--- config.mk ---
export PLATFORM = asap7
export DESIGN_NAME = gpio_led_ctrl_flat
export DESIGN_NICKNAME = d
export VERILOG_FILES = /design/src/rtl/gpio_led_ctrl_if.sv /design/src/rtl/gpio_led_ctrl.sv /design/src/flat_wrapper.sv
export SDC_FILE = /design/constraint.sdc
export NUM_CORES = 1
export LEC_CHECK = 0
export ABC_AREA = 1
export BUFFER_PORTS_ARGS = -buffer_cell BUFx4_ASAP7_75t_R
export CAP_MARGIN = 20
export CORE_MARGIN = 2
export CORE_UTILIZATION = 50
export CORNER = TC
export DETAILED_ROUTE_END_ITERATION = 7
export PLACE_DENSITY = 0.67
export SLEW_MARGIN = 20
export SYNTH_ARGS = -nofsm -noshare
export SYNTH_HDL_FRONTEND = slang
export SYNTH_SLANG_ARGS = --single-unit
export TNS_END_PERCENT = 5
--- constraint.sdc ---
# times in ps, capacitances in fF
create_clock -name clk -period 3310 [get_ports clk]
set_input_delay 496.5 -clock clk [delete_from_list [all_inputs] [get_ports clk]]
set_output_delay 496.5 -clock clk [all_outputs]
set_load 3 [all_outputs]
--- src/rtl/gpio_led_ctrl_if.sv ---
// Requester-facing bus of the LED controller: status requests/patterns in, current owner out.
interface gpio_led_ctrl_if;
  logic [3:0]  src_req;
  logic [31:0] src_data;
  logic [1:0]  owner;
  logic        owner_valid;

  modport master (output src_req, output src_data, input owner, input owner_valid);
  modport slave  (input src_req, input src_data, output owner, output owner_valid);
endinterface

--- src/rtl/gpio_led_ctrl.sv ---
// Board GPIO controller: button/switch sync + debounce, LED bank arbitration between
// four status requesters (AUTO round-robin / MANUAL select) with an idle heartbeat.
//
// state | meaning
// IDLE  | no owner in AUTO (heartbeat shown); also the parked state in MANUAL
// SHOW  | AUTO owner displayed, dwell counter running
module gpio_led_ctrl #(
  parameter int DEBOUNCE_CYCLES  = 1000000,
  parameter int DWELL_CYCLES     = 50000000,
  parameter int HEARTBEAT_CYCLES = 25000000
) (
  input  logic             clk,
  input  logic             rstn,
  input  logic [4:0]       btn,
  input  logic [7:0]       sw,
  gpio_led_ctrl_if.slave   req_bus,
  output logic [7:0]       led,
  output logic [4:0]       btn_pulse,
  output logic [7:0]       sw_db,
  output logic             mode_manual
);

  localparam int DBW = $clog2(DEBOUNCE_CYCLES);
  localparam int DWW = $clog2(DWELL_CYCLES);
  localparam int HBW = $clog2(HEARTBEAT_CYCLES);
  localparam logic [DBW-1:0] DB_LAST = DBW'(DEBOUNCE_CYCLES - 1);
  localparam logic [DWW-1:0] DW_LAST = DWW'(DWELL_CYCLES - 1);
  localparam logic [HBW-1:0] HB_LAST = HBW'(HEARTBEAT_CYCLES - 1);

  typedef enum logic {IDLE, SHOW} state_t;

  logic [1:0]     rst_sync;
  logic           rst_int_n;
  logic [12:0]    raw, meta, sync, db;
  logic [DBW-1:0] db_cnt [13];
  logic [4:0]     btn_db_q;
  logic [HBW-1:0] hb_cnt;
  logic           hb;
  state_t         state;
  logic [DWW-1:0] dwell;
  logic [1:0]     last_grant;
  logic [1:0]     owner_q;
  logic           owner_valid_q;
  logic           freeze;
  logic           mode_nx;
  logic [2:0]     pick;

  // Circular search starting one past 'last'; bit 2 flags that a requester was found.
  function automatic logic [2:0] rr_pick(input logic [3:0] req, input logic [1:0] last);
    logic [2:0] r;
    logic [1:0] idx;
    r = '0;
    for (int k = 0; k < 4; k++) begin
      idx = last + 2'd1 + 2'(k);
      if (req[idx] && !r[2]) r = {1'b1, idx};
    end
    return r;
  endfunction

  always_ff @(posedge clk or negedge rstn) begin
    if (!rstn) rst_sync <= '0;
    else       rst_sync <= {rst_sync[0], 1'b1};
  end
  assign rst_int_n = rst_sync[1];

  assign raw = {sw, btn};

  always_ff @(posedge clk or negedge rst_int_n) begin
    if (!rst_int_n) begin
      meta <= '0;
      sync <= '0;
    end else begin
      meta <= raw;
      sync <= meta;
    end
  end

  always_ff @(posedge clk or negedge rst_int_n) begin
    if (!rst_int_n) begin
      db <= '0;
      for (int i = 0; i < 13; i++) db_cnt[i] <= '0;
    end else begin
      for (int i = 0; i < 13; i++) begin
        if (sync[i] == db[i]) begin
          db_cnt[i] <= '0;
        end else if (db_cnt[i] == DB_LAST) begin
          db[i]     <= sync[i];
          db_cnt[i] <= '0;
        end else begin
          db_cnt[i] <= db_cnt[i] + DBW'(1);
        end
      end
    end
  end

  always_ff @(posedge clk or negedge rst_int_n) begin
    if (!rst_int_n) begin
      btn_db_q  <= '0;
      btn_pulse <= '0;
    end else begin
      btn_db_q  <= db[4:0];
      btn_pulse <= db[4:0] & ~btn_db_q;
    end
  end
  assign sw_db = db[12:5];

  always_ff @(posedge clk or negedge rst_int_n) begin
    if (!rst_int_n) begin
      hb_cnt <= '0;
      hb     <= 1'b0;
    end else if (hb_cnt == HB_LAST) begin
      hb_cnt <= '0;
      hb     <= ~hb;
    end else begin
      hb_cnt <= hb_cnt + HBW'(1);
    end
  end

  // The mode toggle takes effect before btnl/btnr are interpreted.
  assign mode_nx = mode_manual ^ btn_pulse[4];
  assign pick    = rr_pick(req_bus.src_req, last_grant);

  always_ff @(posedge clk or negedge rst_int_n) begin
    if (!rst_int_n) begin
      state         <= IDLE;
      dwell         <= '0;
      last_grant    <= 2'd3;
      owner_q       <= 2'd0;
      owner_valid_q <= 1'b0;
      mode_manual   <= 1'b0;
      freeze        <= 1'b0;
    end else begin
      mode_manual <= mode_nx;
      if (btn_pulse[2])      freeze <= 1'b0;
      else if (btn_pulse[0]) freeze <= 1'b1;

      if (mode_nx) begin
        state         <= IDLE;
        dwell         <= '0;
        owner_valid_q <= 1'b1;
        if (btn_pulse[3] && !btn_pulse[1])      owner_q <= owner_q + 2'd1;
        else if (btn_pulse[1] && !btn_pulse[3]) owner_q <= owner_q - 2'd1;
      end else if (mode_manual) begin
        state         <= IDLE;
        dwell         <= '0;
        owner_valid_q <= 1'b0;
      end else begin
        case (state)
          IDLE: begin
            if (pick[2]) begin
              owner_q       <= pick[1:0];
              last_grant    <= pick[1:0];
              owner_valid_q <= 1'b1;
              dwell         <= '0;
              state         <= SHOW;
            end else begin
              owner_valid_q <= 1'b0;
            end
          end
          SHOW: begin
            if (!req_bus.src_req[owner_q] || dwell == DW_LAST) begin
              if (pick[2]) begin
                owner_q    <= pick[1:0];
                last_grant <= pick[1:0];
                dwell      <= '0;
              end else begin
                owner_valid_q <= 1'b0;
                dwell         <= '0;
                state         <= IDLE;
              end
            end else begin
              dwell <= dwell + DWW'(1);
            end
          end
        endcase
      end
    end
  end

  assign req_bus.owner       = owner_q;
  assign req_bus.owner_valid = owner_valid_q;

  always_ff @(posedge clk or negedge rst_int_n) begin
    if (!rst_int_n)         led <= '0;
    else if (sw_db[7])      led <= '0;
    else if (freeze)        led <= led;
    else if (owner_valid_q) led <= req_bus.src_data[{owner_q, 3'b000} +: 8];
    else                    led <= {7'b0, hb};
  end

endmodule

--- src/flat_wrapper.sv ---
// flat-port wrapper written by rule: the top's interface ports become plain ports
module gpio_led_ctrl_flat 
#(
  parameter int DEBOUNCE_CYCLES  = 1000000,
  parameter int DWELL_CYCLES     = 50000000,
  parameter int HEARTBEAT_CYCLES = 25000000
)
  (clk, rstn, btn, sw, led, btn_pulse, sw_db, mode_manual, req_bus_src_req, req_bus_src_data, req_bus_owner, req_bus_owner_valid);
  gpio_led_ctrl_if req_bus_i ();
  input  logic clk;
  input  logic rstn;
  input  logic [4:0] btn;
  input  logic [7:0] sw;
  output logic [7:0] led;
  output logic [4:0] btn_pulse;
  output logic [7:0] sw_db;
  output logic mode_manual;
  input wire logic [$bits(req_bus_i.src_req)-1:0] req_bus_src_req;
  input wire logic [$bits(req_bus_i.src_data)-1:0] req_bus_src_data;
  output wire logic [$bits(req_bus_i.owner)-1:0] req_bus_owner;
  output wire logic [$bits(req_bus_i.owner_valid)-1:0] req_bus_owner_valid;
  assign req_bus_i.src_req = req_bus_src_req;
  assign req_bus_i.src_data = req_bus_src_data;
  assign req_bus_owner = req_bus_i.owner;
  assign req_bus_owner_valid = req_bus_i.owner_valid;
  gpio_led_ctrl #(.DEBOUNCE_CYCLES(DEBOUNCE_CYCLES), .DWELL_CYCLES(DWELL_CYCLES), .HEARTBEAT_CYCLES(HEARTBEAT_CYCLES)) u_core (.clk(clk), .rstn(rstn), .btn(btn), .sw(sw), .req_bus(req_bus_i), .led(led), .btn_pulse(btn_pulse), .sw_db(sw_db), .mode_manual(mode_manual));
endmodule
Word-level counts from Yosys, hierarchy flattened

Cells that the tools add are included.

Register bits: 379
Word-level logic and storage cells: 224

Shift operators: 1
Reduce and logical (&&, ||, !) cells: 29
Magnitude comparators: 5
Multiplexer cells: 71
Bitwise operators: 20
Add/subtract/negate cells: 21
Equality and inequality tests: 36

Operators with widths:

| operator                                                              | count |
|---|---|
| 20-bit 2-to-1 mux                                                     | 26 |
| 20-bit by 1-bit adder with 20-bit output (second input constant)      | 13 |
| 20-bit equality test (second input constant)                          | 13 |
| 26-bit 2-to-1 mux                                                     | 4 |
| 26-bit one-hot mux with 2 select lines                                | 1 |
| 32-bit by 6-bit variable part select with 8-bit output                | 1 |
| 2-bit AND reduction                                                   | 14 |
| 26-bit by 1-bit adder with 26-bit output (second input constant)      | 1 |
| 26-bit equality test (second input constant)                          | 1 |
| 25-bit by 1-bit adder with 25-bit output (second input constant)      | 1 |
| 25-bit equality test (second input constant)                          | 1 |
| 25-bit 2-to-1 mux                                                     | 1 |
| 8-bit 2-to-1 mux                                                      | 3 |
| 1-bit NOT                                                             | 17 |
| 2-bit 2-to-1 mux                                                      | 8 |
| 2-bit by 3-bit < comparator with 1-bit output (second input constant) | 5 |
| 1-bit 2-to-1 mux                                                      | 15 |
| 1-bit equality test                                                   | 13 |
| 3-bit 2-to-1 mux                                                      | 4 |
| 1-bit binary-select mux with 2-bit select                             | 5 |
| 4-bit by 3-bit != test with 1-bit output (second input constant)      | 2 |
| 2-bit one-hot mux with 2 select lines                                 | 2 |
| 2-bit by 1-bit adder with 2-bit output (second input constant)        | 3 |
| 1-bit zero test                                                       | 6 |
| 14 further kinds                                                      | 23 |

Longest topological paths before layout

Gate-level depths: netlist (run 1).

Depth after elaboration: 18
Gate-level depth with buffers: 11

Least setup slack after synthesis (run 1)

Ideal clock, no wire load.

Path kind: input-to-reg
Start: input port req_bus_src_req[1]
End: register u_core.dwell[17]
Arrival time: 675.5 ps
Setup slack: 2,605.9 ps
Stages on the path: 10
Required time: 3,281.4 ps
Cells stage by stage: INVx1 > AO21x1 > OAI22x1 > NAND2x1 > INVx1 > OAI21x1 > NOR2x2 > INVx4 > BUFx5 > OAI22x1

Cells in the longest elaborated chain, start to end: 13

Ends and longest elaborated chain:

| item                                               | line                 | text |
|---|---|---|
| start: declaration                                 | flat_wrapper.sv:18   | `input wire logic [$bits(req_bus_i.src_req)-1:0] req_bus_src_req;` |
| 1-bit binary-select mux with 2-bit select          | gpio_led_ctrl.sv:55  | `if (req[idx] && !r[2]) r = {1'b1, idx};` |
| 1-bit 2-to-1 mux (implied by the code)             | gpio_led_ctrl.sv:55  |  |
| 3-bit 2-to-1 mux                                   | gpio_led_ctrl.sv:55  |  |
| 1-bit zero test                                    | gpio_led_ctrl.sv:55  |  |
| 1-bit logical AND                                  | gpio_led_ctrl.sv:55  |  |
| 3-bit 2-to-1 mux                                   | gpio_led_ctrl.sv:55  |  |
| 1-bit zero test                                    | gpio_led_ctrl.sv:55  |  |
| 1-bit logical AND                                  | gpio_led_ctrl.sv:55  |  |
| 3-bit 2-to-1 mux                                   | gpio_led_ctrl.sv:55  |  |
| 1-bit zero test                                    | gpio_led_ctrl.sv:55  |  |
| 1-bit logical AND                                  | gpio_led_ctrl.sv:55  |  |
| 3-bit 2-to-1 mux                                   | gpio_led_ctrl.sv:55  |  |
| 4-bit by 1-bit != test with 1-bit output (no line) | -                    |  |
| end signal: assignment                             | gpio_led_ctrl.sv:172 | `dwell <= dwell + DWW'(1);` |
| end: declaration                                   | gpio_led_ctrl.sv:40  | `logic [DWW-1:0] dwell;` |

Several ways; a longest one is shown, not always the timed one. The select of a mux whose other input is x is not followed.
A chain may end at the register's enable or synchronous reset.

Worst setup path after layout (run 1)

Start: register u_core.owner_q[0] (netlist: u_core.req_bus.owner[0])
End: output port req_bus_owner[0]

RTL lines:

| item                     | line                 | text |
|---|---|---|
| start: declaration       | gpio_led_ctrl.sv:42  | `logic [1:0] owner_q;` |
| start signal: assignment | gpio_led_ctrl.sv:141 | `if (btn_pulse[3] && !btn_pulse[1]) owner_q <= owner_q + 2'd1;` |
| start signal: assignment | gpio_led_ctrl.sv:142 | `else if (btn_pulse[1] && !btn_pulse[3]) owner_q <= owner_q - 2'd1;` |
| start signal: assignment | gpio_led_ctrl.sv:151 | `owner_q <= pick[1:0];` |
| end: declaration         | flat_wrapper.sv:20   | `output wire logic [$bits(req_bus_i.owner)-1:0] req_bus_owner;` |

No word-level cell between the ends.

==> results of run 1 <==
-- synth_stat cells (2+ instances only) --
cell type	count
AND2x4_ASAP7_75t_R	3
OR4x1_ASAP7_75t_R	13
AND5x1_ASAP7_75t_R	2
OA21x2_ASAP7_75t_R	78
AND4x1_ASAP7_75t_R	49
OAI22x1_ASAP7_75t_R	22
INVx1_ASAP7_75t_R	342
AO21x1_ASAP7_75t_R	102
NAND3x1_ASAP7_75t_R	19
DFFASRHQNx1_ASAP7_75t_R	379
NAND2x2_ASAP7_75t_R	12
AND2x2_ASAP7_75t_R	109
NOR2x1_ASAP7_75t_R	240
INVx2_ASAP7_75t_R	12
BUFx2_ASAP7_75t_R	31
XNOR2x2_ASAP7_75t_R	7
NAND3x2_ASAP7_75t_R	4
NOR2x2_ASAP7_75t_R	11
OR2x2_ASAP7_75t_R	10
AOI21x1_ASAP7_75t_R	69
INVx4_ASAP7_75t_R	2
NOR3x1_ASAP7_75t_R	10
XOR2x2_ASAP7_75t_R	50
NOR3x2_ASAP7_75t_R	2
AND3x1_ASAP7_75t_R	207
OAI21x1_ASAP7_75t_R	43
BUFx12f_ASAP7_75t_R	3
BUFx6f_ASAP7_75t_R	3
OR3x1_ASAP7_75t_R	49
AO32x1_ASAP7_75t_R	8
NAND2x1_ASAP7_75t_R	221
-- final cells by class --
class | instances | area share, %
well taps | 178 | 1.556
tie cells | 380 | 4.983
clock inverters | 4 | 0.09616
flip-flops and latches | 379 | 43.07
repair buffers | 80 | 2.671
clock buffers | 36 | 2.762
inverters | 357 | 4.795
multi-input cells | 1344 | 40.07
-- critical path, cell delays in order, from the launching register on --
cell and delay, ps:
DFFASRHQNx1_ASAP7_75t_R 98, INVx1_ASAP7_75t_R 71, BUFx4_ASAP7_75t_R 50
-- where the power goes --
group | switching [W] | internal, W | total [W]
sequential | 0.00000584 | 0.0000859 | 0.0000918
clock | 0.0000469 | 0.0000584 | 0.000105
combinational | 0.0000409 | 0.0000259 | 0.0000670
total | 0.0000936 | 0.000170 | 0.000264
-- metal layers --
metal,global-route usage [%],share of wire [%],vias up
M1,-,-,7266
M2,16.57,40,10460
M3,15.22,51,620
M4,1.147,5.6,113
M5,1.350,3.4,0
M6,0,0,0
M7,0,0,-
-- layout by cell type (no fill, tap or decap), types with 4 or more instances in the layout --
cell type,n
AND3x1_ASAP7_75t_R,207
TIEHIx1_ASAP7_75t_R,380
AND2x2_ASAP7_75t_R,109
INVx2_ASAP7_75t_R,12
INVx1_ASAP7_75t_R,341
NOR2x2_ASAP7_75t_R,11
XNOR2x2_ASAP7_75t_R,7
BUFx4_ASAP7_75t_R,75
BUFx10_ASAP7_75t_R,7
AND4x1_ASAP7_75t_R,49
XOR2x2_ASAP7_75t_R,50
OAI22x1_ASAP7_75t_R,22
NOR2x1_ASAP7_75t_R,240
OAI21x1_ASAP7_75t_R,43
OR3x1_ASAP7_75t_R,49
NAND2x1_ASAP7_75t_R,221
OR2x2_ASAP7_75t_R,10
NAND2x2_ASAP7_75t_R,12
NOR3x1_ASAP7_75t_R,10
AO21x1_ASAP7_75t_R,102
NAND3x2_ASAP7_75t_R,4
OA21x2_ASAP7_75t_R,78
BUFx8_ASAP7_75t_R,7
OR4x1_ASAP7_75t_R,13
AOI21x1_ASAP7_75t_R,69
BUFx16f_ASAP7_75t_R,20
DFFASRHQNx1_ASAP7_75t_R,379
AO32x1_ASAP7_75t_R,8
NAND3x1_ASAP7_75t_R,19
-- cells by family after synthesis --
logic type	synth area share [%]
compound gates	11.51
xor+xnor	3.077
buf+inv	6.649
flops	48.35
other cells	0.01472
simple gates	30.39
-- state kept, by name (all words and copies together) (netlist names) --
register and flops:
u_core.freeze 1, u_core.btn_pulse 5, u_core.state 1, u_core.dwell 26, u_core.led 8, u_core.db_cnt 260, u_core.sync 13, u_core.last_grant 2
u_core.req_bus.owner 2, u_core.hb 1, u_core.req_bus.owner_valid 1, u_core.mode_manual 1, u_core.meta 13, u_core.hb_cnt 25, u_core.rst_sync 2, u_core.btn_db_q 5
u_core.db 13
-- path summary, 6_finish.rpt --
path,start,end,slack [ps],depth (start not counted)
worst max register to register,u_core.last_grant[0],u_core.dwell[24],2883,9
worst min register to register,u_core.meta[8],u_core.sync[8],39,1
worst max-delay path,u_core.req_bus.owner[0],req_bus_owner[0],2499,2
min in group asynchronous,u_core.rst_sync[1],u_core.db_cnt[135],59,1
max in group asynchronous,rstn,u_core.rst_sync[0],2896,1
worst min-delay path,u_core.meta[8],u_core.sync[8],39,1
-- stage by stage --
stage | cells | total power, W
3_3_place_gp | 2716 | 0.0001602
2_1_floorplan | 2500 | 0.0001538
5_1_grt | 2758 | 0.0002745
4_1_cts | 2756 | 0.0002665
6_report | 2758 | 0.0002640
3_5_place_dp | 2716 | 0.0001611
==> out/qor.json, run 1 <==
{
  "p_leak": {"value": 226.3, "unit": "nW"},
  "vias_in_the_first_global_route": {"value": 17780},
  "clock_tree.htree_level_count": {"value": 1},
  "layout-drive-gt1-share": {"value": 16.51, "unit": "%"},
  "postSynthAreaPerCell": {"value": 0.1401, "unit": "sq um"},
  "cts_hold_buffers": {"value": 0},
  "timing.hold.ws": {"value": 39.15, "unit": "ps"},
  "report.final.hold_viol_count": {"value": 0},
  "yosys_register_bits": {"value": 379},
  "detailed_place_hpwl": {"value": 3430, "unit": "um"},
  "finalWorstPathRequiredPeriod": {"value": 810.7, "unit": "ps"},
  "post-route-drc-count": {"value": 0},
  "floorplan.core_area": {"value": 583.9, "unit": "sq um"},
  "die-height": {"value": 28.38, "unit": "um"},
  "std_cell_rows": {"value": 89},
  "clkLatencyLatePin": {"value": 94, "unit": "ps"},
  "drv_cap": {"value": 0},
  "design.final.nets": {"value": 2615},
  "grt_setup_unrepaired": {"value": "false"},
  "cts_tree": {"value": "built"},
  "timing.critical_path.arrival": {"value": 314, "unit": "ps"},
  "globalRouteTotalUtil": {"value": 7.065, "unit": "%"},
  "vias": {"value": 18460},
  "post_dp_cell_area": {"value": 323.2, "unit": "sq um"},
  "crit_path_end_kind": {"value": "output pin"},
  "syn_area": {"value": 297.1, "unit": "sq um"},
  "pre_cts_worst_setup_slack": {"value": 2515, "unit": "ps"},
  "min-delay-path-class": {"value": "register to register"},
  "fillers": {"value": 3102},
  "design.portCount": {"value": 76},
  "ys_warnings": {"value": 1},
  "postSynth.asyncResetShare": {"value": 100.0, "unit": "%"},
  "worst_slew_margin_rel": {"value": 14.89, "unit": "%"},
  "synthCells": {"value": 2121},
  "routedLengthm2": {"value": 1866, "unit": "um"},
  "post_cts.resized_instances": {"value": 0},
  "detail_route.first_pass.iterations": {"value": 4},
  "setup_violations": {"value": 0},
  "synth.lib_cells_used.distinct": {"value": 40},
  "critPathKind": {"value": "register to output pin"},
  "fin_util": {"value": 57.13, "unit": "%"},
  "globalplace.congestion": {"value": 0.5622},
  "timing.critical_path.required": {"value": 2814, "unit": "ps"},
  "via_per_inst": {"value": 6.692},
  "synth_top_cell_area_share": {"value": 48.35, "unit": "%"},
  "port-buffer-count": {"value": 75},
  "fp.dieW": {"value": 28.38, "unit": "um"},
  "routedWlPerCell": {"value": 1.710, "unit": "um"},
  "synth_top_flop_cell": {"value": "DFFASRHQNx1_ASAP7_75t_R"},
  "category_of_the_worst_setup_path_launch_point": {"value": "register"},
  "drtIter0Drc": {"value": 425},
  "area_growth_syn_to_layout": {"value": 12.27, "unit": "%"},
  "worst-path-max-fanout": {"value": 13},
  "tightest_slew": {"value": 272.3, "unit": "ps"},
  "multiInputGateArea": {"value": 133.7, "unit": "sq um"},
  "clockBufferDepth": {"value": 3},
  "globalRouteOverflowTotal": {"value": 0},
  "yosys-top-cells-area": {"value": "DFFASRHQNx1_ASAP7_75t_R, NOR2x1_ASAP7_75t_R, NAND2x1_ASAP7_75t_R, AND3x1_ASAP7_75t_R, INVx1_ASAP7_75t_R"},
  "finalWorstSetupSlack": {"value": 2499, "unit": "ps"},
  "timing.final.crit_share": {"value": 24.49, "unit": "%"},
  "grt_max_degree": {"value": 120},
  "m3_wirelength": {"value": 2428, "unit": "um"},
  "peakVddDrop": {"value": 0.3703, "unit": "mV"},
  "numCtsBuffers": {"value": 22},
  "tritoncts_num_sinks": {"value": 379},
  "ff_latch_area": {"value": 143.7, "unit": "sq um"},
  "slew_viol_final": {"value": 0},
  "global_route_wire_length_before_repair": {"value": 8025, "unit": "um"},
  "fmax": {"value": 1234, "unit": "MHz"},
  "n_antenna_cell": {"value": 0},
  "final.setup.tns": {"value": 0, "unit": "ps"},
  "detail_route.wirelength": {"value": 4716, "unit": "um"},
  "antenna_violating_nets_post_route": {"value": 0},
  "powerDensity": {"value": 791.6, "unit": "nW/um^2"},
  "clk_pin_slew_worst_paths": {"value": 19, "unit": "ps"},
  "clock-skew-final": {"value": 10.05, "unit": "ps"},
  "seq_area_frac_synth": {"value": 48.35, "unit": "%"},
  "routed-wl-m4": {"value": 262, "unit": "um"},
  "area_of_the_die": {"value": 805.3, "unit": "sq um"},
  "status": {"value": "finished clean"},
  "layout.cell_area.non_filler": {"value": 333.6, "unit": "sq um"},
  "floorplan.initialDensity": {"value": 50.88, "unit": "%"},
  "netlist.top_cell.by_area": {"value": "DFFASRHQNx1_ASAP7_75t_R"},
  "cts_setup_buffers": {"value": 0},
  "ctsRootBufferMaster": {"value": "BUFx8_ASAP7_75t_R"}
}
Note: power is estimated with default switching activity, not from simulation.
==> run 2: changes to the inputs <==
Clock period 3310 ps to 770 ps, I/O delays scaled along.
==> out/qor.json, run 2 (same netlist as run 1, synthesis figures left out) <==
{
  "status": {"value": "finished clean", "change": "unchanged"},
  "globalRouteOverflowTotal": {"value": 0, "change": "unchanged"},
  "floorplan.initialDensity": {"value": 50.88, "unit": "%", "change": "unchanged"},
  "detail_route.first_pass.iterations": {"value": 4, "change": "unchanged"},
  "floorplan.core_area": {"value": 583.9, "unit": "sq um", "change": "unchanged"},
  "timing.hold.ws": {"value": 12.29, "unit": "ps", "change": "was 39.15 ps"},
  "timing.reg2reg.worst_path_depth": {"value": 9, "change": "unchanged"},
  "clkPwrFrac": {"value": 39.0, "unit": "%", "change": "was 39.9%"},
  "layout.cells.most_common_list": {"value": "TIEHIx1_ASAP7_75t_R, DFFASRHQNx1_ASAP7_75t_R, INVx1_ASAP7_75t_R", "change": "unchanged"},
  "vias": {"value": 18390, "change": "was 18460"},
  "fp.dieW": {"value": 28.38, "unit": "um", "change": "unchanged"},
  "std_cell_rows": {"value": 89, "change": "unchanged"},
  "die-height": {"value": 28.38, "unit": "um", "change": "unchanged"},
  "routed-wl-m4": {"value": 274, "unit": "um", "change": "was 262 um"},
  "globalplace.congestion": {"value": 0.5592, "change": "was 0.5622"},
  "max_ffs_per_register": {"value": 260, "change": "unchanged"},
  "max_flop_register": {"value": "u_core.db_cnt", "change": "unchanged"},
  "via_per_inst": {"value": 6.675, "change": "was 6.692"},
  "port-buffer-count": {"value": 75, "change": "unchanged"},
  "swShare": {"value": 36.43, "unit": "%", "change": "was 35.45%"},
  "drv_cap": {"value": 0, "change": "unchanged"},
  "power_spent_charging_and_discharging_nets": {"value": 0.0004070, "unit": "W", "change": "was 0.00009361 W"},
  "area_of_the_die": {"value": 805.3, "unit": "sq um", "change": "unchanged"},
  "peakVddDrop": {"value": 1.610, "unit": "mV", "change": "was 0.3703 mV"},
  "clkLatencyLatePin": {"value": 96, "unit": "ps", "change": "was 94 ps"},
  "p_leak": {"value": 225.6, "unit": "nW", "change": "was 226.3 nW"},
  "global_route_wire_length_before_repair": {"value": 8023, "unit": "um", "change": "was 8025 um"},
  "n_antenna_cell": {"value": 0, "change": "unchanged"},
  "crit_path_end_kind": {"value": "output pin", "change": "unchanged"},
  "powerDensity": {"value": 3353, "unit": "nW/um^2", "change": "was 791.6 nW/um^2"},
  "clk_pin_slew_worst_paths": {"value": 17, "unit": "ps", "change": "was 19 ps"},
  "timing.critical_path.required": {"value": 655, "unit": "ps", "change": "was 2814 ps"},
  "m3_wirelength": {"value": 2465, "unit": "um", "change": "was 2428 um"},
  "power_share_of_the_combinational_group": {"value": 25.8, "unit": "%", "change": "was 25.4%"},
  "worst_slew_margin_rel": {"value": 39.74, "unit": "%", "change": "was 14.89%"},
  "cts_tree": {"value": "built", "change": "unchanged"},
  "fillers": {"value": 3053, "change": "was 3102"},
  "r2r-end": {"value": "u_core.dwell[25]", "change": "was u_core.dwell[24]"},
  "tritoncts_num_sinks": {"value": 379, "change": "unchanged"},
  "grt_setup_unrepaired": {"value": "false", "change": "unchanged"},
  "cellInternalPower": {"value": 0.0007101, "unit": "W", "change": "was 0.0001702 W"},
  "finalWorstPathRequiredPeriod": {"value": 431.4, "unit": "ps"},
  "detailed_place_hpwl": {"value": 3483, "unit": "um", "change": "was 3430 um"},
  "drtIter0Drc": {"value": 595, "change": "was 425"},
  "ctsRootBufferMaster": {"value": "BUFx8_ASAP7_75t_R", "change": "unchanged"},
  "report.final.hold_viol_count": {"value": 0, "change": "unchanged"},
  "clock-skew-final": {"value": 10.26, "unit": "ps", "change": "was 10.05 ps"},
  "grt_max_degree": {"value": 174, "change": "was 120"},
  "min-delay-path-class": {"value": "primary input to async pin", "change": "was register to register"},
  "globalRouteTotalUtil": {"value": 7.067, "unit": "%", "change": "was 7.065%"},
  "share_seq_of_total_power": {"value": 35.2, "unit": "%", "change": "was 34.8%"},
  "design.portCount": {"value": 76, "change": "unchanged"},
  "final.setup.tns": {"value": 0, "unit": "ps", "change": "unchanged"},
  "design.final.nets": {"value": 2614, "change": "was 2615"},
  "routedWlPerCell": {"value": 1.724, "unit": "um", "change": "was 1.710 um"},
  "reg2reg_setup_slack": {"value": 348, "unit": "ps", "change": "was 2883 ps"},
  "multiInputGateArea": {"value": 133.7, "unit": "sq um", "change": "unchanged"},
  "cts_hold_buffers": {"value": 0, "change": "unchanged"},
  "antenna_violating_nets_post_route": {"value": 0, "change": "unchanged"},
  "clock_tree.htree_level_count": {"value": 1, "change": "unchanged"},
  "reg2reg_from": {"value": "u_core.last_grant[0]", "change": "unchanged"},
  "ff_latch_area": {"value": 143.7, "unit": "sq um", "change": "unchanged"},
  "setup_violations": {"value": 0, "change": "unchanged"},
  "tightest_slew": {"value": 192.8, "unit": "ps", "change": "was 272.3 ps"},
  "leading_cell_type_in_the_layout_fill_and_taps_excluded": {"value": "TIEHIx1_ASAP7_75t_R", "change": "unchanged"},
  "numCtsBuffers": {"value": 22, "change": "unchanged"},
  "category_of_the_worst_setup_path_launch_point": {"value": "register", "change": "unchanged"},
  "post-route-drc-count": {"value": 0, "change": "unchanged"},
  "worst-path-max-fanout": {"value": 13, "change": "unchanged"},
  "clockBufferDepth": {"value": 3, "change": "unchanged"},
  "cts_setup_buffers": {"value": 0, "change": "unchanged"},
  "fmax": {"value": 2318, "unit": "MHz"},
  "slew_viol_final": {"value": 0, "change": "unchanged"},
  "detail_route.wirelength": {"value": 4750, "unit": "um", "change": "was 4716 um"},
  "area_growth_syn_to_layout": {"value": 12.16, "unit": "%", "change": "was 12.27%"},
  "critPathKind": {"value": "register to output pin", "change": "unchanged"},
  "layout_top_registers": {"value": "u_core.db_cnt (260), u_core.dwell (26), u_core.hb_cnt (25)", "change": "unchanged"},
  "timing.critical_path.arrival": {"value": 316, "unit": "ps", "change": "was 314 ps"},
  "routedLengthm2": {"value": 1855, "unit": "um", "change": "was 1866 um"},
  "post_cts.resized_instances": {"value": 0, "change": "unchanged"},
  "timing.final.crit_share": {"value": 56.02, "unit": "%"},
  "vias_in_the_first_global_route": {"value": 17740, "change": "was 17780"},
  "layout-drive-gt1-share": {"value": 16.41, "unit": "%", "change": "was 16.51%"}
}
run 2: power by group through the flow:
stage / Combinational (W) / Clock, W / Sequential (W)
after floorplan: 0.000267 / 0 / 0.000392
after global placement: 0.000285 / 0 / 0.000402
after detailed placement: 0.000288 / 0 / 0.000403
after CTS: 0.000288 / 0.000444 / 0.000394
after global routing: 0.000304 / 0.000461 / 0.000394
final: 0.000288 / 0.000436 / 0.000393
run 2: per-layer routing:
layer,global-route usage [%],vias to the layer above,share of wire (%)
M1,-,7262,-
M2,16.21,10360,39
M3,15.39,641,52
M4,1.320,123,5.8
M5,1.350,0,3.2
M6,0,0,0
M7,0,-,0
run 2: per-stage QoR:
step / std cells / util [%] / power, W / setup WS [ps] / instance area (sq um)
global route: 2755 / 57.07 / 0.001159 / 326.3 / 333.3
detailed placement: 2715 / 55.36 / 0.0006902 / 356.2 / 323.2
CTS: 2753 / 56.92 / 0.001127 / 338.1 / 332.4
finish: 2755 / 57.07 / 0.001117 / 338.6 / 333.3
floorplan: 2500 / - / 0.0006592 / 220.3 / 313.7
global placement: 2715 / 55.36 / 0.0006874 / 361.9 / 323.2
run 2: worst max path at each step:
stage | from | to | slack (ps) | depth (start not counted)
floorplan | u_core.rst_sync[1] | u_core.last_grant[0] | 220 | 1
finish | u_core.req_bus.owner[0] | req_bus_owner[0] | 339 | 2
CTS | u_core.req_bus.owner[0] | req_bus_owner[0] | 338 | 2
global placement | req_bus_src_req[2] | u_core.dwell[25] | 362 | 11
detailed placement | u_core.last_grant[0] | u_core.dwell[25] | 356 | 9
global route | u_core.req_bus.owner[0] | req_bus_owner[0] | 326 | 2
run 2: final cells by class:
cell class / instances / share of cell area (%)
Clock buffer: 32 / 2.485
Clock inverter: 6 / 0.2581
Multi-Input combinational cell: 1344 / 40.11
Tie cell: 380 / 4.988
Sequential cell: 379 / 43.11
Tap cell: 178 / 1.558
Timing Repair Buffer: 79 / 2.664
Inverter: 357 / 4.830
run 2: critical path: stages (launching register included):
cell and delay, ps:
DFFASRHQNx1_ASAP7_75t_R 97, INVx1_ASAP7_75t_R 70, BUFx4_ASAP7_75t_R 49
==> run 3: changes to the inputs <==
Settings changed: ABC_AREA 1 to 0, PLACE_DENSITY 0.67 to 0.69.
Clock period 770 ps to 366 ps, I/O delays scaled along.
==> out/qor.json, run 3 <==
{
  "status": {"value": "finished clean", "change": "unchanged"},
  "design.final.nets": {"value": 2257, "change": "was 2614"},
  "synth_top_cell_area_share": {"value": 55.08, "unit": "%", "change": "was 48.35%"},
  "max_ffs_per_register": {"value": 260, "change": "unchanged"},
  "design.portCount": {"value": 76, "change": "unchanged"},
  "globalRouteTotalUtil": {"value": 6.984, "unit": "%", "change": "was 7.067%"},
  "crit_path_end_kind": {"value": "register", "change": "was output pin"},
  "cp.buffers_inverters": {"value": 0, "change": "was 2"},
  "min-delay-path-class": {"value": "primary input to register", "change": "was primary input to async pin"},
  "cell_repeated_most_along_the_worst_path": {"value": "OR4x1_ASAP7_75t_R"},
  "seq_area_frac_synth": {"value": 55.08, "unit": "%", "change": "was 48.35%"},
  "via_per_inst": {"value": 6.923, "change": "was 6.675"},
  "synth.lib_cells_used.distinct": {"value": 27, "change": "was 40"},
  "n_antenna_cell": {"value": 0, "change": "unchanged"},
  "post_cts.resized_instances": {"value": 0, "change": "unchanged"},
  "fin_util": {"value": 60.18, "unit": "%", "change": "was 57.07%"},
  "clkLatencyLatePin": {"value": 92, "unit": "ps", "change": "was 96 ps"},
  "grt_max_degree": {"value": 91, "change": "was 174"},
  "drv_cap": {"value": 0, "change": "unchanged"},
  "finalWorstPathRequiredPeriod": {"value": 356.0, "unit": "ps"},
  "swShare": {"value": 32.11, "unit": "%", "change": "was 36.43%"},
  "postSynth.asyncResetShare": {"value": 100.0, "unit": "%", "change": "unchanged"},
  "cts_tree": {"value": "built", "change": "unchanged"},
  "synthTopCellsByCount": {"value": "DFFASRHQNx1_ASAP7_75t_R, AND3x1_ASAP7_75t_R, NAND2x1_ASAP7_75t_R", "change": "was DFFASRHQNx1_ASAP7_75t_R, INVx1_ASAP7_75t_R, NOR2x1_ASAP7_75t_R"},
  "powerDensity": {"value": 6795, "unit": "nW/um^2", "change": "was 3353 nW/um^2"},
  "syn_area": {"value": 260.8, "unit": "sq um", "change": "was 297.1 sq um"},
  "antenna_violating_nets_post_route": {"value": 0, "change": "unchanged"},
  "timing.final.crit_share": {"value": 97.26, "unit": "%"},
  "detail_route.first_pass.iterations": {"value": 4, "change": "unchanged"},
  "fillers": {"value": 2589, "change": "was 3053"},
  "ctsRootBufferMaster": {"value": "BUFx8_ASAP7_75t_R", "change": "unchanged"},
  "hold_path.startpoint": {"value": "sw[7]"},
  "critical_path.slowest_cell": {"value": "DFFASRHQNx1_ASAP7_75t_R", "change": "unchanged"},
  "yosys-top-cells-area": {"value": "DFFASRHQNx1_ASAP7_75t_R, AND3x1_ASAP7_75t_R, NAND2x1_ASAP7_75t_R, XOR2x2_ASAP7_75t_R, OR3x1_ASAP7_75t_R", "change": "was DFFASRHQNx1_ASAP7_75t_R, NOR2x1_ASAP7_75t_R, NAND2x1_ASAP7_75t_R, AND3x1_ASAP7_75t_R, INVx1_ASAP7_75t_R"},
  "pre_cts_worst_setup_slack": {"value": 12.03, "unit": "ps", "change": "was 356.2 ps"},
  "power_share_of_the_combinational_group": {"value": 19.6, "unit": "%", "change": "was 25.8%"},
  "place.detailed.instances": {"value": 2313, "change": "was 2715"},
  "post_layout_nonfiller_instances": {"value": 2386, "change": "was 2755"},
  "layout.cell_area.non_filler": {"value": 306.6, "unit": "sq um", "change": "was 333.3 sq um"},
  "timing.critical_path.arrival": {"value": 428, "unit": "ps", "change": "was 316 ps"},
  "floorplan.core_area": {"value": 509.5, "unit": "sq um", "change": "was 583.9 sq um"},
  "worst_slew_margin_rel": {"value": 47.88, "unit": "%", "change": "was 39.74%"},
  "post_dp_cell_area": {"value": 295.6, "unit": "sq um", "change": "was 323.2 sq um"},
  "clock_tree.htree_level_count": {"value": 1, "change": "unchanged"},
  "ys_warnings": {"value": 1, "change": "unchanged"},
  "std_cell_rows": {"value": 83, "change": "was 89"},
  "crit_family": {"value": "simple AND/OR/NAND/NOR gates", "change": "was buffers and inverters"},
  "drtIter0Drc": {"value": 422, "change": "was 595"},
  "layout-drive-gt1-share": {"value": 24.41, "unit": "%", "change": "was 16.41%"},
  "fmax": {"value": 2809, "unit": "MHz"},
  "tightest_slew": {"value": 166.8, "unit": "ps", "change": "was 192.8 ps"},
  "share_seq_of_total_power": {"value": 39.0, "unit": "%", "change": "was 35.2%"},
  "area_of_the_die": {"value": 720.3, "unit": "sq um", "change": "was 805.3 sq um"},
  "die-height": {"value": 26.84, "unit": "um", "change": "was 28.38 um"},
  "yosysMostFrequentCell": {"value": "DFFASRHQNx1_ASAP7_75t_R", "change": "unchanged"},
  "postSynthAreaPerCell": {"value": 0.1588, "unit": "sq um", "change": "was 0.1401 sq um"},
  "routedWlPerCell": {"value": 1.784, "unit": "um", "change": "was 1.724 um"},
  "timing.reg2reg.worst_path_depth": {"value": 6, "change": "was 9"},
  "tritoncts_num_sinks": {"value": 379, "change": "unchanged"},
  "p_leak": {"value": 215.9, "unit": "nW", "change": "was 225.6 nW"},
  "layout.cells.most_common_list": {"value": "TIEHIx1_ASAP7_75t_R, DFFASRHQNx1_ASAP7_75t_R, AND3x1_ASAP7_75t_R", "change": "was TIEHIx1_ASAP7_75t_R, DFFASRHQNx1_ASAP7_75t_R, INVx1_ASAP7_75t_R"},
  "area_growth_syn_to_layout": {"value": 17.55, "unit": "%", "change": "was 12.16%"},
  "grt_setup_unrepaired": {"value": "false", "change": "unchanged"},
  "fp.dieW": {"value": 26.84, "unit": "um", "change": "was 28.38 um"},
  "setup_violations": {"value": 0, "change": "unchanged"},
  "yosys_register_bits": {"value": 379, "change": "unchanged"},
  "finalWorstSetupSlack": {"value": 10.01, "unit": "ps", "change": "was 338.6 ps"},
  "clk_pin_slew_worst_paths": {"value": 18, "unit": "ps", "change": "was 17 ps"},
  "netlist.top_cell.by_area": {"value": "DFFASRHQNx1_ASAP7_75t_R", "change": "unchanged"},
  "synthCells": {"value": 1642, "change": "was 2121"},
  "leading_cell_type_in_the_layout_fill_and_taps_excluded": {"value": "TIEHIx1_ASAP7_75t_R", "change": "unchanged"},
  "critPathKind": {"value": "register to register", "change": "was register to output pin"},
  "holdPathStages": {"value": 3},
  "vias": {"value": 16520, "change": "was 18390"},
  "post-route-drc-count": {"value": 0, "change": "unchanged"},
  "detailed_place_hpwl": {"value": 3044, "unit": "um", "change": "was 3483 um"},
  "numCtsBuffers": {"value": 21, "change": "was 22"},
  "floorplan.initialDensity": {"value": 51.19, "unit": "%", "change": "was 50.88%"},
  "reg2reg_from": {"value": "u_core.db_cnt[205]", "change": "was u_core.last_grant[0]"},
  "r2r-end": {"value": "u_core.db_cnt[219]", "change": "was u_core.dwell[25]"},
  "max_flop_register": {"value": "u_core.db_cnt", "change": "unchanged"},
  "timing.critical_path.required": {"value": 438, "unit": "ps", "change": "was 655 ps"},
  "critical_path.max_stage_delay": {"value": 71, "unit": "ps", "change": "was 97 ps"},
  "clock-skew-final": {"value": 10.71, "unit": "ps", "change": "was 10.26 ps"},
  "global_route_wire_length_before_repair": {"value": 7122, "unit": "um", "change": "was 8023 um"},
  "cellInternalPower": {"value": 0.001414, "unit": "W", "change": "was 0.0007101 W"},
  "detail_route.wirelength": {"value": 4256, "unit": "um", "change": "was 4750 um"},
  "globalplace.congestion": {"value": 0.5435, "change": "was 0.5592"},
  "category_of_the_worst_setup_path_launch_point": {"value": "register", "change": "unchanged"},
  "worst-path-max-fanout": {"value": 5, "change": "was 13"},
  "vias_in_the_first_global_route": {"value": 15370, "change": "was 17740"},
  "peakVddDrop": {"value": 4.736, "unit": "mV", "change": "was 1.610 mV"},
  "clockBufferDepth": {"value": 3, "change": "unchanged"},
  "synth_top_flop_cell": {"value": "DFFASRHQNx1_ASAP7_75t_R", "change": "unchanged"},
  "port-buffer-count": {"value": 75, "change": "unchanged"},
  "slew_viol_final": {"value": 0, "change": "unchanged"},
  "reg2reg_setup_slack": {"value": 10, "unit": "ps", "change": "was 348 ps"},
  "worstHoldEndpoint": {"value": "u_core.meta[12]"},
  "power_spent_charging_and_discharging_nets": {"value": 0.0006691, "unit": "W", "change": "was 0.0004070 W"},
  "layout_top_registers": {"value": "u_core.db_cnt (260), u_core.dwell (26), u_core.hb_cnt (25)", "change": "unchanged"},
  "report.final.hold_viol_count": {"value": 0, "change": "unchanged"},
  "clkPwrFrac": {"value": 41.4, "unit": "%", "change": "was 39.0%"},
  "worstPathCellList": {"value": "OR4x1 > OR4x1 > OR5x1 > OR4x1 > XOR2x2 > AND2x2", "change": "was INVx1 > BUFx4"},
  "final.setup.tns": {"value": 0, "unit": "ps", "change": "unchanged"},
  "globalRouteOverflowTotal": {"value": 0, "change": "unchanged"}
}
-- run 3: cell types whose count changed after synthesis, sizes merged, moves of 26 or more --
cell,before,now
AOI21,69,5
OR2,10,80
OR4,14,49
OR3,50,130
OAI21,43,69
OR5,0,42
OA21,78,20
XOR2,50,81
AO21,102,4
NOR2,251,13
INV,357,130
-- run 3: tightest hold or removal path, stage by stage --
cell and delay (ps):
BUFx2_ASAP7_75t_R 15, BUFx4_ASAP7_75t_R 24, BUFx2_ASAP7_75t_R 18
-- run 3: what timing repair did --
action,CTS,global route
hold buffers,34,1
endpoints found under the setup margin,0,1
endpoints found under the hold margin,15,1
setup buffers,0,1
-- run 3: how the worst max path moves through the flow --
stage	from	end	depth (start not counted)
6_report	u_core.db_cnt[205]	u_core.db_cnt[219]	6
5_1_grt	u_core.db_cnt[43]	u_core.db_cnt[58]	6
4_1_cts	u_core.db_cnt[163]	u_core.db_cnt[179]	6
3_5_place_dp	u_core.db_cnt[163]	u_core.db_cnt[179]	6
3_3_place_gp	u_core.db_cnt[163]	u_core.db_cnt[179]	6
2_1_floorplan	u_core.db_cnt[41]	u_core.db_cnt[58]	6
-- run 3: per-layer routing --
metal  share of wire, %  track usage, %  routed length (um)
M2                   40           17.13                1715
M3                   51           14.52                2156
M4                  6.9           1.107                 293
M5                  2.1           1.224                  91
M6                    0               0                   0
M7                    0               0                   0
-- run 3: layout make-up --
cell class,count,area [sq um],area share [%]
inverters,130,5.832,1.902
repair buffers,196,18.37,5.992
tie cells,380,16.62,5.421
clock buffers,31,7.757,2.530
multi-input cells,1098,108.9,35.53
flip-flops and latches,379,143.7,46.86
well taps,166,4.841,1.579
clock inverters,6,0.5686,0.1855
-- run 3: logic make-up (layout without fill, tap and decap cells) --
group / Yosys count / count (layout) / share of synthesized area, %
and+or+nand+nor: 875 / 875 / 30.33
other: 1 / 380 / 0.01677
AOI/OAI and AO/OA: 131 / 131 / 5.786
DFF: 379 / 379 / 55.08
xor gates and xnor gates: 92 / 92 / 5.657
buffers and inverters: 164 / 363 / 3.130
-- run 3: power by group through the flow --
| stage | Clock, W | Sequential, W | Combinational, W |
|---|---|---|---|
| 4_1_cts | 0.000879 | 0.000813 | 0.000412 |
| 5_1_grt | 0.000914 | 0.000813 | 0.000433 |
| 6_report | 0.000863 | 0.000812 | 0.000409 |
| 3_5_place_dp | 0 | 0.000831 | 0.000405 |
| 2_1_floorplan | 0 | 0.000829 | 0.000301 |
| 3_3_place_gp | 0 | 0.000831 | 0.000403 |
-- run 3: stage by stage --
step                hold WS (ps)  total power, W
global placement           46.82        0.001233
CTS                      0.01237        0.002104
finish                     3.809        0.002083
global route              0.3378        0.002160
floorplan                  33.74        0.001130
detailed placement         47.09        0.001236
